`src/rtl/mem_port_arbiter_if.sv`:
```
// Single-port memory bus shared by the fetch and data ports.
// The arbiter drives the request side; the memory answers with ready/rdata.
interface mem_port_arbiter_if;
    logic        mem_req;
    logic        mem_we;
    logic [31:0] mem_addr;
    logic [31:0] mem_wdata;
    logic [3:0]  mem_be;
    logic        mem_ready;
    logic [31:0] mem_rdata;

    modport master (
        output mem_req, mem_we, mem_addr, mem_wdata, mem_be,
        input  mem_ready, mem_rdata
    );

    modport slave (
        input  mem_req, mem_we, mem_addr, mem_wdata, mem_be,
        output mem_ready, mem_rdata
    );
endinterface

```
`src/rtl/mem_port_arbiter.sv`:
```
// Arbitrates IF fetches and MEM loads/stores onto one memory port,
// with data priority, fetch-drop on redirect and a wait timeout.
module mem_port_arbiter #(
    parameter int TIMEOUT_CYCLES = 255
) (
    input  logic        clk,
    input  logic        rst,
    input  logic        if_req,
    input  logic [31:0] if_addr,
    input  logic        flush_if,
    input  logic        d_req,
    input  logic        d_we,
    input  logic [31:0] d_addr,
    input  logic [31:0] d_wdata,
    input  logic [3:0]  d_be,
    mem_port_arbiter_if.master mem,
    output logic [31:0] if_rdata,
    output logic [31:0] d_rdata,
    output logic        if_valid,
    output logic        d_valid,
    output logic        stall_if,
    output logic        stall_mem,
    output logic        bus_err
);

    localparam int CW = (TIMEOUT_CYCLES > 0) ?
                        $clog2(TIMEOUT_CYCLES + 1) : 1;
    localparam logic [CW:0] LIM = (CW+1)'(TIMEOUT_CYCLES);

    localparam logic [1:0] S_IDLE = 2'd0;
    localparam logic [1:0] S_IF   = 2'd1;
    localparam logic [1:0] S_D    = 2'd2;

    logic [1:0]    state_q, state_d;
    logic          req_q, req_d;
    logic          we_q, we_d;
    logic [31:0]   addr_q, addr_d;
    logic [31:0]   wdata_q, wdata_d;
    logic [3:0]    be_q, be_d;
    logic [31:0]   if_rdata_q, if_rdata_d;
    logic [31:0]   d_rdata_q, d_rdata_d;
    logic          if_valid_q, if_valid_d;
    logic          d_valid_q, d_valid_d;
    logic          err_q, err_d;
    logic          drop_q, drop_d;
    logic [CW-1:0] cnt_q, cnt_d;

    logic        wait_st, tmo, done;
    logic        d_pend, i_pend;
    logic        grant_d, grant_i;
    logic [31:0] rdata_w;

    // A port whose valid is pulsing still shows the completed request.
    assign d_pend  = d_req & ~d_valid_q;
    assign i_pend  = if_req & ~if_valid_q;
    assign wait_st = (state_q == S_IF) || (state_q == S_D);
    assign tmo     = (TIMEOUT_CYCLES != 0) && wait_st &&
                     !mem.mem_ready &&
                     (({1'b0, cnt_q} + 1'b1) == LIM);
    assign done    = wait_st && (mem.mem_ready || tmo);
    assign rdata_w = mem.mem_ready ? mem.mem_rdata : 32'h0;

    always_comb begin
        state_d    = state_q;
        req_d      = req_q;
        we_d       = we_q;
        addr_d     = addr_q;
        wdata_d    = wdata_q;
        be_d       = be_q;
        if_rdata_d = if_rdata_q;
        d_rdata_d  = d_rdata_q;
        if_valid_d = 1'b0;
        d_valid_d  = 1'b0;
        err_d      = err_q;
        drop_d     = drop_q;
        cnt_d      = cnt_q;
        grant_d    = 1'b0;
        grant_i    = 1'b0;

        case (state_q)
            S_IDLE: begin
                grant_d = d_pend;
                grant_i = ~d_pend & i_pend;
            end
            S_IF: begin
                if (flush_if) drop_d = 1'b1;
                if (done) begin
                    if (!(drop_q || flush_if)) begin
                        if_valid_d = 1'b1;
                        if_rdata_d = rdata_w;
                    end
                    drop_d  = 1'b0;
                    grant_d = d_pend;
                end else begin
                    cnt_d = cnt_q + 1'b1;
                end
            end
            S_D: begin
                if (done) begin
                    d_valid_d = 1'b1;
                    d_rdata_d = rdata_w;
                    grant_i   = i_pend;
                end else begin
                    cnt_d = cnt_q + 1'b1;
                end
            end
            default: state_d = S_IDLE;
        endcase

        if (tmo) err_d = 1'b1;
        if (done) begin
            req_d   = 1'b0;
            state_d = S_IDLE;
        end

        if (grant_d) begin
            state_d = S_D;
            req_d   = 1'b1;
            we_d    = d_we;
            addr_d  = d_addr;
            wdata_d = d_wdata;
            be_d    = d_be;
            cnt_d   = '0;
        end else if (grant_i) begin
            state_d = S_IF;
            req_d   = 1'b1;
            we_d    = 1'b0;
            addr_d  = if_addr;
            wdata_d = 32'h0;
            be_d    = 4'hF;
            cnt_d   = '0;
            drop_d  = 1'b0;
        end
    end

    always_ff @(posedge clk) begin
        if (rst) begin
            state_q    <= S_IDLE;
            req_q      <= 1'b0;
            we_q       <= 1'b0;
            addr_q     <= 32'h0;
            wdata_q    <= 32'h0;
            be_q       <= 4'h0;
            if_rdata_q <= 32'h0;
            d_rdata_q  <= 32'h0;
            if_valid_q <= 1'b0;
            d_valid_q  <= 1'b0;
            err_q      <= 1'b0;
            drop_q     <= 1'b0;
            cnt_q      <= '0;
        end else begin
            state_q    <= state_d;
            req_q      <= req_d;
            we_q       <= we_d;
            addr_q     <= addr_d;
            wdata_q    <= wdata_d;
            be_q       <= be_d;
            if_rdata_q <= if_rdata_d;
            d_rdata_q  <= d_rdata_d;
            if_valid_q <= if_valid_d;
            d_valid_q  <= d_valid_d;
            err_q      <= err_d;
            drop_q     <= drop_d;
            cnt_q      <= cnt_d;
        end
    end

    assign mem.mem_req   = req_q;
    assign mem.mem_we    = we_q;
    assign mem.mem_addr  = addr_q;
    assign mem.mem_wdata = wdata_q;
    assign mem.mem_be    = be_q;
    assign if_rdata      = if_rdata_q;
    assign d_rdata       = d_rdata_q;
    assign if_valid      = if_valid_q;
    assign d_valid       = d_valid_q;
    assign stall_if      = if_req & ~if_valid_q;
    assign stall_mem     = d_req & ~d_valid_q;
    assign bus_err       = err_q;

endmodule

```
`src/flat_wrapper.sv`:
```
// flat-port wrapper written by rule: the top's interface ports become plain ports
module mem_port_arbiter_flat 
#(
    parameter int TIMEOUT_CYCLES = 255
)
  (clk, rst, if_req, if_addr, flush_if, d_req, d_we, d_addr, d_wdata, d_be, if_rdata, d_rdata, if_valid, d_valid, stall_if, stall_mem, bus_err, mem_mem_req, mem_mem_we, mem_mem_addr, mem_mem_wdata, mem_mem_be, mem_mem_ready, mem_mem_rdata);
  mem_port_arbiter_if mem_i ();
  input  logic clk;
  input  logic rst;
  input  logic if_req;
  input  logic [31:0] if_addr;
  input  logic flush_if;
  input  logic d_req;
  input  logic d_we;
  input  logic [31:0] d_addr;
  input  logic [31:0] d_wdata;
  input  logic [3:0] d_be;
  output logic [31:0] if_rdata;
  output logic [31:0] d_rdata;
  output logic if_valid;
  output logic d_valid;
  output logic stall_if;
  output logic stall_mem;
  output logic bus_err;
  output wire logic [$bits(mem_i.mem_req)-1:0] mem_mem_req;
  output wire logic [$bits(mem_i.mem_we)-1:0] mem_mem_we;
  output wire logic [$bits(mem_i.mem_addr)-1:0] mem_mem_addr;
  output wire logic [$bits(mem_i.mem_wdata)-1:0] mem_mem_wdata;
  output wire logic [$bits(mem_i.mem_be)-1:0] mem_mem_be;
  input wire logic [$bits(mem_i.mem_ready)-1:0] mem_mem_ready;
  input wire logic [$bits(mem_i.mem_rdata)-1:0] mem_mem_rdata;
  assign mem_mem_req = mem_i.mem_req;
  assign mem_mem_we = mem_i.mem_we;
  assign mem_mem_addr = mem_i.mem_addr;
  assign mem_mem_wdata = mem_i.mem_wdata;
  assign mem_mem_be = mem_i.mem_be;
  assign mem_i.mem_ready = mem_mem_ready;
  assign mem_i.mem_rdata = mem_mem_rdata;
  mem_port_arbiter #(.TIMEOUT_CYCLES(TIMEOUT_CYCLES)) u_core (.clk(clk), .rst(rst), .if_req(if_req), .if_addr(if_addr), .flush_if(flush_if), .d_req(d_req), .d_we(d_we), .d_addr(d_addr), .d_wdata(d_wdata), .d_be(d_be), .mem(mem_i), .if_rdata(if_rdata), .d_rdata(d_rdata), .if_valid(if_valid), .d_valid(d_valid), .stall_if(stall_if), .stall_mem(stall_mem), .bus_err(bus_err));
endmodule
```
`config.mk`:
```
export PLATFORM = asap7
export DESIGN_NAME = mem_port_arbiter_flat
export DESIGN_NICKNAME = d
export VERILOG_FILES = /design/src/rtl/mem_port_arbiter_if.sv /design/src/rtl/mem_port_arbiter.sv /design/src/flat_wrapper.sv
export SDC_FILE = /design/constraint.sdc
export NUM_CORES = 1
export LEC_CHECK = 0
export BUFFER_PORTS_ARGS = -buffer_cell BUFx2_ASAP7_75t_R
export CORE_UTILIZATION = 52
export CORNER = BC
export CTS_CLUSTER_DIAMETER = 10
export CTS_CLUSTER_SIZE = 30
export DETAILED_ROUTE_END_ITERATION = 12
export PLACE_DENSITY = 0.81
export SLEW_MARGIN = 15
export SYNTH_ARGS = -nofsm -noshare
export SYNTH_HDL_FRONTEND = slang
export SYNTH_SLANG_ARGS = --single-unit
```
`constraint.sdc`:
```
# times in ps, capacitances in fF
create_clock -name clk -period 310 [get_ports clk]
set_clock_uncertainty 5 [all_clocks]
set_input_delay 62 -clock clk [delete_from_list [all_inputs] [get_ports clk]]
set_output_delay 62 -clock clk [all_outputs]
set_load 5 [all_outputs]
```
==> metrics.md, run 1 <==
| Metric | Value |
|---|---|
| VDD IR-drop max | 0.00518 V |
| Post-synth net total | 998 |
| Startpoint of the worst setup timing path | u_core.cnt_q[3] |
| Max Fanout on Critical Path | 37 |
| Cts bufs inserted | 17 |
| Clk root buf | BUFx4 |
| Clock period minus final worst setup slack | 273 ps |
| Placement row count | 52 |
| Sequential element share of the synthesized area | 40.6% |
| Number of ports placed on the die boundary | 278 |
| R2R Path Start | u_core.cnt_q[3] |
| Most instantiated cells after synthesis | 148 x DFFHQNx1, 147 x INVx1, 68 x AND4x1, 68 x NOR2x1, 68 x OA21x2 |
| Most used DFF post-synth | DFFHQNx1 |
| Run status | complete, no violations |
| # clock sinks | 148 |
| CTS clk-pin slew, worst paths | 13 ps |
| Worst reg-to-reg setup slack | 37 ps |
| Fin. Hold Viols | 0 |
| Required time of the critical path | 358 ps |
| Mean cell area of the mapped netlist | 0.124 um^2 |
| Max-cap violations | 0 |
| Die Ht | 16.3 um |
| Final-layout setup total negative slack | 0 ps |
| Distinct cells, synth | 24 |
| Fraction of final layout cells sized beyond drive strength 1 | 43.5% |
| CP Data Arrival Time | 322 ps |
| Detailed Route Iter0 Violations | 263 |
| Maximum number of pins on one net before global-route repair | 66 |
| Longest Clk Path Bufs | 2 |
| Total power | 1.98 mW |
| Residual antenna-violating net count after detailed routing | 0 |
| Cell leakage power | 79.7 nW |
| Fin util | 66.0% |
| Post_cts resized | 0 |
| Core outline area | 200 um^2 |
| CP Class | flip-flop to flip-flop |
| Sort of element at the end of the critical path | flip-flop |
| RSZ-0062 raised after global routing | no |
| Number of synthesized register bits | 148 |
| Top cells by area in the synthesized netlist | DFFHQNx1 41%, AND4x1 6.5%, OA21x2 6.5%, INVx1 6.1%, NOR2x1 5.6% |
| Area of the mapped netlist | 106 um^2 |
| Headroom to the max-slew limit | 56.2% |
| Final setup violation count | 0 |
| CTS tree | built |
| Async SR Flop Fraction | 0% |
| Period utilization | 88.2% |
| Number of hold buffers added after CTS | 0 |
| Number of detailed-route iterations in the first pass | 3 |
| Layout overhead on the synthesized area | 24.3% |
| Source-to-sink clock delay at the later pin of the worst-skew pair | 61 ps |
| Final HPWL DP | 1750 um |
| Post-Synthesis Cells | 859 |
| Biggest area consumer among synthesized cells | DFFHQNx1 |
| Class of the tightest hold or removal check | primary input to flip-flop |
| Effective utilization at floorplan | 53.1% |
| Critical R2R Capture | u_core.mem.mem_be[0] |
| First-pass GRT wire length | 3820 um |
| Length in cells of the worst reg-to-reg path | 6 |
| IO buf count | 277 |
| Critical path endpoint | u_core.mem.mem_be[0] |
| Max Fclk | 3660 MHz |
| Startpoint class of the critical path | flip-flop |
| Number of synthesis warnings | 1 |
| Via density per instance | 6.89 |
| Full die area | 265 um^2 |
| Top-area cell type share of the netlist area | 40.6% |
| Die X | 16.3 um |
| Cell with the most instances after synthesis | DFFHQNx1 |
| H-tree lvl count | 4 |
| Congestion Overflow GR | 0 |
| Vias | 8375 |
| Setup Fix Bufs, Post-CTS | 0 |
| Total Nets Final | 1238 |
| RePlAce Congestion | 0.556 |
| DRC violations left | 0 |
| Measured slew at the worst slew-check pin | 140 ps |
| Antenna diode count | 0 |
| Post-detailed-route wirelength per cell | 2.03 um |
| Final WL | 2470 um |
| PD cells | 15000 mW/mm^2 |
| Overall fraction of global-route tracks in use | 11.1% |
| Via count of the first global-routing pass | 7991 |
| Final number of max-transition violations | 0 |
[through the flow]
step           std cells  setup WS (ps)  cell area [um^2]  hold WS [ps]
2_1_floorplan        859           76.7               106          30.4
3_3_place_gp        1184           38.8               126          31.5
3_5_place_dp        1184           34.5               126          31.7
4_1_cts             1216           38.5               132          6.45
5_1_grt             1216           28.1               132          4.55
6_report            1216           36.6               132          8.87
[cells in the final DEF, fill, tap and decap left out, types with 2 or more instances in the layout]
cell type / count
BUFx3: 15
AO21x1: 41
NAND2x1: 3
OA211x2: 4
BUFx2: 277
INVx1: 146
NOR2x1: 68
AOI21x1: 37
OAI21x1: 33
INVx3: 3
DFFHQNx1: 148
OA21x2: 68
AND2x2: 44
BUFx10: 16
OR3x1: 6
AND4x1: 68
AND3x1: 39
XNOR2x2: 6
AO21x2: 30
BUFx12: 3
AOI211x1: 33
OR5x1: 2
BUFx6f: 4
CKINVDCx5p33: 2
BUFx24: 2
INVx5: 6
NAND3x1: 2
[flip-flops by register name, indices dropped and copies added, names as in the netlist]
signal and count:
u_core.drop_q 1, u_core.mem.mem_req 1, u_core.if_rdata 32, u_core.cnt_q 8, u_core.d_rdata 32, u_core.mem.mem_addr 32
u_core.bus_err 1, u_core.mem.mem_be 4, u_core.if_valid 1, u_core.d_valid 1, u_core.mem.mem_we 1, u_core.state_q 2
u_core.mem.mem_wdata 32
[cell families (layout without fill, tap and decap cells)]
logic type	count (synthesis)	count (layout)	synth area share [%]
buffers and inverters	223	476	11.5
AO/OA/AOI/OAI	246	246	26.3
flip-flops	148	148	40.6
AND/OR/NAND/NOR	235	235	20.5
XOR/XNOR	7	7	1.06
[final cells by class]
class,count,area (um^2)
Clock inverter,10,1.40
Timing Repair Buffer,297,22.5
Sequential cell,148,43.2
Inverter,147,6.46
Multi-Input combinational cell,488,50.9
Fill cell,1089,68.0
Tap cell,104,3.03
Clock buffer,22,4.62
[where the power goes]
| group | internal [mW] | switching (mW) |
|---|---|---|
| Sequential | 0.779 | 0.0227 |
| Clock | 0.443 | 0.320 |
| Combinational | 0.168 | 0.244 |
[worst max-delay path: stages (launching register included)]
cell      delay, ps
DFFHQNx1         45
OR4x1            29
OR5x1            60
BUFx3            52
AOI21x1          30
OR3x1            17
OA211x2          19
[worst min path at each step]
stage,from,end,slack (ps),cells after the start
floorplan,u_core.bus_err,u_core.bus_err,30,1
global placement,u_core.bus_err,u_core.bus_err,31,1
detailed placement,u_core.bus_err,u_core.bus_err,32,1
CTS,d_addr[4],u_core.mem.mem_addr[4],6,3
global route,d_addr[4],u_core.mem.mem_addr[4],5,3
finish,d_addr[10],u_core.mem.mem_addr[10],9,3
[layer usage]
layer | up-vias | global-route usage, % | wire length (um)
M1 | 3322 | - | -
M4 | 166 | 4.32 | 283
M6 | 0 | 0 | 0
M2 | 4310 | 24.3 | 898
M5 | 0 | 4.22 | 151
M7 | - | 0 | 0
M3 | 577 | 21.6 | 1130
Note: power is estimated with default switching activity, not from simulation.
==> run 2: changes to the inputs <==
Settings changed: ABC_AREA set to 1, PLACE_DENSITY 0.81 to 0.82.
==> run 2 against run 1 <==
  * Non-clock buffer count is 3 lower
  * Design area grew 3.8%
  * Synthesized area is 2.0% higher
  * Sequential share of layout area down 1.2 points
  * Count of clock-buffer cells in the layout grew 1
  * First-iteration DRC count decreased by 20%
  * Cell count increased by 4.8%
  * Setup slack worse by 34 ps
  * Utilization increased by 0.74 points
  * Synthesized cell count up 4.3%
  * Highest routed layer unchanged
==> metrics.md, run 2 <==
| Metric | Value |
|---|---|
| Non-Filler Instances | 1274 (+4.8%) |
| Period utilization | 99.1% (+11 points) |
| Area of the mapped netlist | 108 um^2 (+2.0%) |
| Fillers | 1060 (-2.7%) |
| Least setup slack across all paths after layout | 2.89 ps (-33.7 ps) |
| Final WL | 2240 um (-9.0%) |
| Headroom to the max-slew limit | 55.3% (-0.88 points) |
| Layout overhead on the synthesized area | 26.6% |
| Run status | complete, no violations |
| Via count of the first global-routing pass | 7572 (-5.2%) |
| Number of synthesized register bits | 148 (unchanged) |
| Most instantiated cells after synthesis | 182 x INVx1, 148 x DFFHQNx1, 102 x AOI21x1 |
| Number of synthesis warnings | 1 (unchanged) |
| Number of ports placed on the die boundary | 278 (unchanged) |
| Max Fanout on Critical Path | 68 (+84%) |
| Part of the total power dissipated in combinational logic | 20.4% (-0.4 points) |
| Biggest area consumer among synthesized cells | DFFHQNx1 |
| Leading cell types in the layout, fill and taps excluded | 278 x BUFx2, 181 x INVx1, 147 x DFFHQNx1 |
| Share of the synthesized area in compound gates (AO/OA/AOI/OAI) | 22.3% (-4.0 points) |
| Source-to-sink clock delay at the later pin of the worst-skew pair | 64 ps (+3 ps) |
| CTS tree | built |
| Measured slew at the worst slew-check pin | 143 ps (+2.82 ps) |
| Placement row count | 53 (+1.9%) |
| Number of detailed-route iterations in the first pass | 4 (+1) |
| Congestion Overflow GR | 0 (unchanged) |
| Vias | 7811 (-6.7%) |
| Top-area cell type share of the netlist area | 39.8% (-0.79 points) |
| RSZ-0062 raised after global routing | no |
| Mean cell area of the mapped netlist | 0.121 um^2 (-2.2%) |
| Routed wl M3 | 963 um (-15%) |
| H-tree lvl count | 4 (unchanged) |
| Share of power burned in the clock network | 41.3% (+2.7 points) |
| Final setup violation count | 0 (unchanged) |
| Cts bufs inserted | 17 (unchanged) |
| Clk root buf | BUFx4 |
| Final HPWL DP | 1740 um (-1.1%) |
| Dpl cells | 1243 (+5.0%) |
| Internal power | 1.48 mW (+6.4%) |
| Detailed Route Iter0 Violations | 210 (-20%) |
| Class of the tightest hold or removal check | primary input to flip-flop |
| CTS clk-pin slew, worst paths | 14 ps (+2 ps) |
| Cell leakage power | 84.9 nW (+6.6%) |
| Final-layout setup total negative slack | 0 ps (unchanged) |
| First-pass GRT wire length | 3580 um (-6.3%) |
| Dominant combinational cell family by area after synthesis | simple AND/OR/NAND/NOR gates |
| PD cells | 15200 mW/mm^2 (+1.5%) |
| Fraction of final layout cells sized beyond drive strength 1 | 37.7% (-5.9 points) |
| Most used DFF post-synth | DFFHQNx1 |
| Wire length on M4 | 311 um (+9.9%) |
| Net switching component of the power | 604 uW (+3.0%) |
| Distinct cells, synth | 19 (-21%) |
| Startpoint class of the critical path | flip-flop |
| Residual antenna-violating net count after detailed routing | 0 (unchanged) |
| Via density per instance | 6.13 (-11%) |
| Cell with the most instances after synthesis | INVx1 |
| DRC violations left | 0 (unchanged) |
| Post-detailed-route wirelength per cell | 1.76 um (-13%) |
| RePlAce Congestion | 0.567 (+2.0%) |
| Total Nets Final | 1295 (+4.6%) |
| Top cells by area in the synthesized netlist | DFFHQNx1 40%, AOI21x1 11%, INVx1 7.3%, NOR2x1 7.1%, NAND2x1 6.8% |
| Post-synthesis share of cell area spent on and, or, nand and nor gates | 25.5% (+5.0 points) |
| Effective utilization at floorplan | 52.7% (-0.36 points) |
| Adder and majority gate portion of the synthesized area | 0% (unchanged) |
| Placement-stage worst setup slack | 25.2 ps (-9.32 ps) |
| Max Fclk | 3260 MHz (-11%) |
| IO buf count | 277 (unchanged) |
| Final number of max-transition violations | 0 (unchanged) |
| Sequential element share of the synthesized area | 39.8% (-0.79 points) |
| Fin. Hold Viols | 0 (unchanged) |
| Die Ht | 16.4 um (+0.87%) |
| Post-synth net total | 1035 (+3.7%) |
| Clock period minus final worst setup slack | 307 ps (+33.7 ps) |
| Max-cap violations | 0 (unchanged) |
| Async SR Flop Fraction | 0% (unchanged) |
| Required time of the critical path | 354 ps (-4 ps) |
| Sequential group share of total power | 38.2% (-2.4 points) |
| Maximum number of pins on one net before global-route repair | 69 (+4.5%) |
| Post-Synthesis Cells | 896 (+4.3%) |
| XOR/XNOR Fraction of Synth Area | 1.33% (+0.28 points) |
| Die X | 16.4 um (+0.87%) |
| Sort of element at the end of the critical path | flip-flop |
| Core outline area | 206 um^2 (+2.7%) |
| # clock sinks | 148 (unchanged) |
| Antenna diode count | 0 (unchanged) |
| Overall fraction of global-route tracks in use | 10.3% (-0.83 points) |
| CP Class | flip-flop to flip-flop |
| VDD IR-drop max | 0.00605 V (+17%) |
| Switch share | 29.0% (-0.67 points) |
| CP Data Arrival Time | 351 ps (+29 ps) |
| Longest Clk Path Bufs | 2 (unchanged) |
| Total power | 2.08 mW (+5.4%) |
| Detailed-routing wirelength on M2 | 853 um (-5.0%) |
| Most common cell after layout, fill and taps aside | BUFx2 |
| Full die area | 270 um^2 (+1.8%) |
## run 2: path summary, 6_finish.rpt
path	from	to	slack, ps	depth (start not counted)
hold / removal	if_addr[19]	u_core.mem.mem_addr[19]	6	3
setup reg to reg	u_core.cnt_q[2]	u_core.mem.mem_addr[3]	3	10
setup / recovery	u_core.cnt_q[2]	u_core.mem.mem_addr[3]	3	10
hold reg to reg	u_core.if_rdata[27]	u_core.if_rdata[27]	31	1
## run 2: timing repair
action / 4_1_cts / 5_1_grt
hold buffers: 0 / 0
setup endpoints to repair: 0 / 2
gates resized for setup: 0 / 1
setup buffers: 0 / 0
## run 2: layout make-up
cell class                      count  area, um^2  area share [%]
Multi-Input combinational cell    513        53.4            38.9
Clock buffer                       23        5.63            4.10
Inverter                          182        7.98            5.81
Sequential cell                   148        43.2            31.5
Clock inverter                      8        1.43            1.04
Timing Repair Buffer              294        22.5            16.4
Tap cell                          106        3.09            2.25
## run 2: per-stage QoR
step | utilization [%] | area (um^2) | hold WS, ps
global placement | 63.3 | 130 | 31.1
finish | 66.7 | 137 | 6.09
global route | 66.7 | 137 | 3.69
CTS | 66.7 | 137 | 6.81
floorplan | - | 108 | 30.1
detailed placement | 63.3 | 130 | 31.2
## run 2: kinds of logic after synthesis
kind of cell / count (synthesis)
buffers and inverters: 235
DFF: 148
and+or+nand+nor: 284
xor gates and xnor gates: 9
AOI/OAI and AO/OA: 220
## run 2: routing by layer
layer | track usage (%) | share of wire (%)
M2 | 23.4 | 38
M3 | 18.4 | 43
M4 | 5.89 | 14
M5 | 3.14 | 5.1
M6 | 0 | 0
M7 | 0 | 0
## run 2: power groups by stage
| stage | Clock [mW] | Sequential (mW) | Combinational [mW] |
|---|---|---|---|
| 6_report | 0.861 | 0.797 | 0.426 |
| 3_5_place_dp | 0 | 0.820 | 0.425 |
| 2_1_floorplan | 0 | 0.817 | 0.315 |
| 3_3_place_gp | 0 | 0.819 | 0.423 |
| 4_1_cts | 0.867 | 0.798 | 0.426 |
| 5_1_grt | 0.892 | 0.798 | 0.443 |
## run 2: worst max-delay path, stage by stage (launching register included)
cell and delay (ps):
DFFHQNx2 52, NOR2x2 16, NAND2x1 20, XOR2x2 30, NAND2x1 8, OAI21x1 22
OAI21x1 20, BUFx24 27, NOR2x1 22, AOI21x1 12, OAI21x1 11
==> run 3: changes to the inputs <==
Settings changed: MAX_ROUTING_LAYER set to M5.
Clock period 310 ps to 300 ps, I/O delays scaled along.
==> run 3 against run 2 <==
  * The run now ends with setup timing unresolved
  * Setup slack worse by 4.8 ps
  * Count of clock-buffer cells in the layout decreased by 2
  * First-iteration DRC count decreased by 31%
  * Sequential power up 3.4%
  * Maximum frequency rose by 1.7%
  * Flip-flop and latch count unchanged
  * Clock power down 11%
  * Cell count is 0.47% higher
  * Non-clock buffer count rose by 6
  * Sequential share of layout area is essentially flat
  * Critical endpoint is now u_core.mem.mem_addr[9]
  * Highest routed layer unchanged
==> metrics.md, run 3 (synthesized netlist as in run 2, its figures left out) <==
| Metric | Value |
|---|---|
| Run status | complete, but fails checks |
| Violations in the final reports | setup timing |
| Critical path endpoint | u_core.mem.mem_addr[9] |
| Number of detailed-route iterations in the first pass | 4 (unchanged) |
| Source-to-sink clock delay at the later pin of the worst-skew pair | 62 ps (-2 ps) |
| Total Nets Final | 1301 (+0.46%) |
| Overall fraction of global-route tracks in use | 13.6% (+3.3 points) |
| Longest Clk Path Bufs | 2 (unchanged) |
| Effective utilization at floorplan | 52.7% (unchanged) |
| CP Class | flip-flop to flip-flop |
| Detailed Route Iter0 Violations | 145 (-31%) |
| CTS tree | built |
| Max-cap violations | 0 (unchanged) |
| Residual antenna-violating net count after detailed routing | 0 (unchanged) |
| Final-layout setup total negative slack | -4.60 ps (-4.60 ps) |
| Max Fclk | 3310 MHz (+1.7%) |
| Non-Filler Cell Area, Final | 137 um^2 (-0.13%) |
| Layout overhead on the synthesized area | 26.4% |
| Die X | 16.4 um (unchanged) |
| DRC violations left | 0 (unchanged) |
| Maximum number of pins on one net before global-route repair | 69 (unchanged) |
| Full die area | 270 um^2 (unchanged) |
| Antenna diode count | 0 (unchanged) |
| Placement row count | 53 (unchanged) |
| First-pass GRT wire length | 3630 um (+1.2%) |
| IO buf count | 277 (unchanged) |
| Worst reg-to-reg setup slack | -2 ps (-5 ps) |
| Placement Cell Area | 131 um^2 (+0.67%) |
| Fin util | 66.7% (-0.085 points) |
| Setup Fix Bufs, Post-CTS | 0 (unchanged) |
| Final WL | 2290 um (+1.9%) |
| # clock sinks | 148 (unchanged) |
| H-tree lvl count | 4 (unchanged) |
| Headroom to the max-slew limit | 52.8% (-2.6 points) |
| Fraction of final layout cells sized beyond drive strength 1 | 38.0% (+0.32 points) |
| Via density per instance | 6.06 (-1.2%) |
| RePlAce Congestion | 0.594 (+4.8%) |
| Post-detailed-route wirelength per cell | 1.79 um (+1.4%) |
| Congestion Overflow GR | 0 (unchanged) |
| Most common cell after layout, fill and taps aside | BUFx2 |
| Critical R2R Capture | u_core.mem.mem_addr[9] |
| CTS clk-pin slew, worst paths | 14 ps (about the same) |
| Cell leakage power | 85.1 nW (+0.16%) |
| Fin. Hold Viols | 0 (unchanged) |
| Final setup violation count | 5 (+5) |
| Die Ht | 16.4 um (unchanged) |
| Length in cells of the worst reg-to-reg path | 10 (unchanged) |
| Number of ports placed on the die boundary | 278 (unchanged) |
| Core outline area | 206 um^2 (unchanged) |
| CP Data Arrival Time | 344 ps (-7 ps) |
| Measured slew at the worst slew-check pin | 151 ps (+8.18 ps) |
| Leading cell types in the layout, fill and taps excluded | 278 x BUFx2, 181 x INVx1, 147 x DFFHQNx1 |
| Final HPWL DP | 1800 um (+3.5%) |
| Dpl cells | 1249 (+0.48%) |
| Cts bufs inserted | 17 (unchanged) |
| Smallest hold slack | 6.04 ps (-0.0506 ps) |
| Startpoint of the worst setup timing path | u_core.cnt_q[1] |
| Final number of max-transition violations | 0 (unchanged) |
| R2R Path Start | u_core.cnt_q[1] |
| Clk root buf | BUFx4 |
| Period utilization | 101% (+1.6 points) |
| Via count of the first global-routing pass | 7720 (+2.0%) |
| Startpoint class of the critical path | flip-flop |
| RSZ-0062 raised after global routing | no |
| VDD IR-drop max | 0.00523 V (-14%) |
| Class of the tightest hold or removal check | primary input to flip-flop |
| Vias | 7755 (-0.72%) |
| PD cells | 14800 mW/mm^2 (-2.5%) |
| Max Fanout on Critical Path | 68 (unchanged) |
| Non-Filler Instances | 1280 (+0.47%) |
| Sort of element at the end of the critical path | flip-flop |
| Least setup slack across all paths after layout | -1.87 ps (-4.76 ps) |
| Clock period minus final worst setup slack | 302 ps (-5.24 ps) |
| Required time of the critical path | 343 ps (-11 ps) |
[run 3: through the flow]
step / power [mW] / worst slack, ps
final: 2.03 / -1.87
after global routing: 2.08 / 0.600
after CTS: 2.04 / 25.3
after detailed placement: 1.29 / 18.5
after global placement: 1.29 / 22.5
after floorplan: 1.17 / 12.9
[run 3: power by group]
part	internal (mW)	total (mW)	switching, mW
clock network	0.434	0.762	0.328
logic	0.164	0.443	0.279
registers	0.807	0.824	0.0172
total	1.40	2.03	0.624
[run 3: layer usage]
layer  wire, um  up-vias  GRT usage (%)
M7            0        -              -
M6            0        0              -
M5          144        0           4.24
M4          299      148           5.46
M3          981      435           18.9
M2          860     3913           22.9
M1            -     3259              -
[run 3: area by class of cell]
type                       instances  area, um^2
fill                            1080        68.5
inverter                         182        7.98
tap                              106        3.09
clock inverter                    10        1.66
sequential                       148        43.2
timing repair buffer             300        23.4
multi-input combinational        513        53.4
clock buffer                      21        4.34
[run 3: critical path, cell delays in order, from the launching register on]
cell and delay (ps):
DFFHQNx1 47, NOR2x1 20, NAND2x1 21, XOR2x2 30
NAND2x1 8, OAI21x1 22, OAI21x1 19, BUFx24 28
NOR2x1 21, AOI21x1 13, OAI21x1 12
[run 3: worst min path at each step]
| stage | cells after the start | start | endpoint |
|---|---|---|---|
| after floorplan | 1 | u_core.if_rdata[4] | u_core.if_rdata[4] |
| after global placement | 1 | u_core.if_rdata[15] | u_core.if_rdata[15] |
| after detailed placement | 1 | u_core.if_rdata[7] | u_core.if_rdata[7] |
| after CTS | 3 | if_addr[13] | u_core.mem.mem_addr[13] |
| after global routing | 3 | if_addr[21] | u_core.mem.mem_addr[21] |
| final | 3 | if_addr[13] | u_core.mem.mem_addr[13] |
[run 3: timing repair]
item,4_1_cts,5_1_grt
endpoints found under the hold margin,0,0
gates resized for setup,0,1
setup endpoints to repair,0,1
hold buffers,0,0
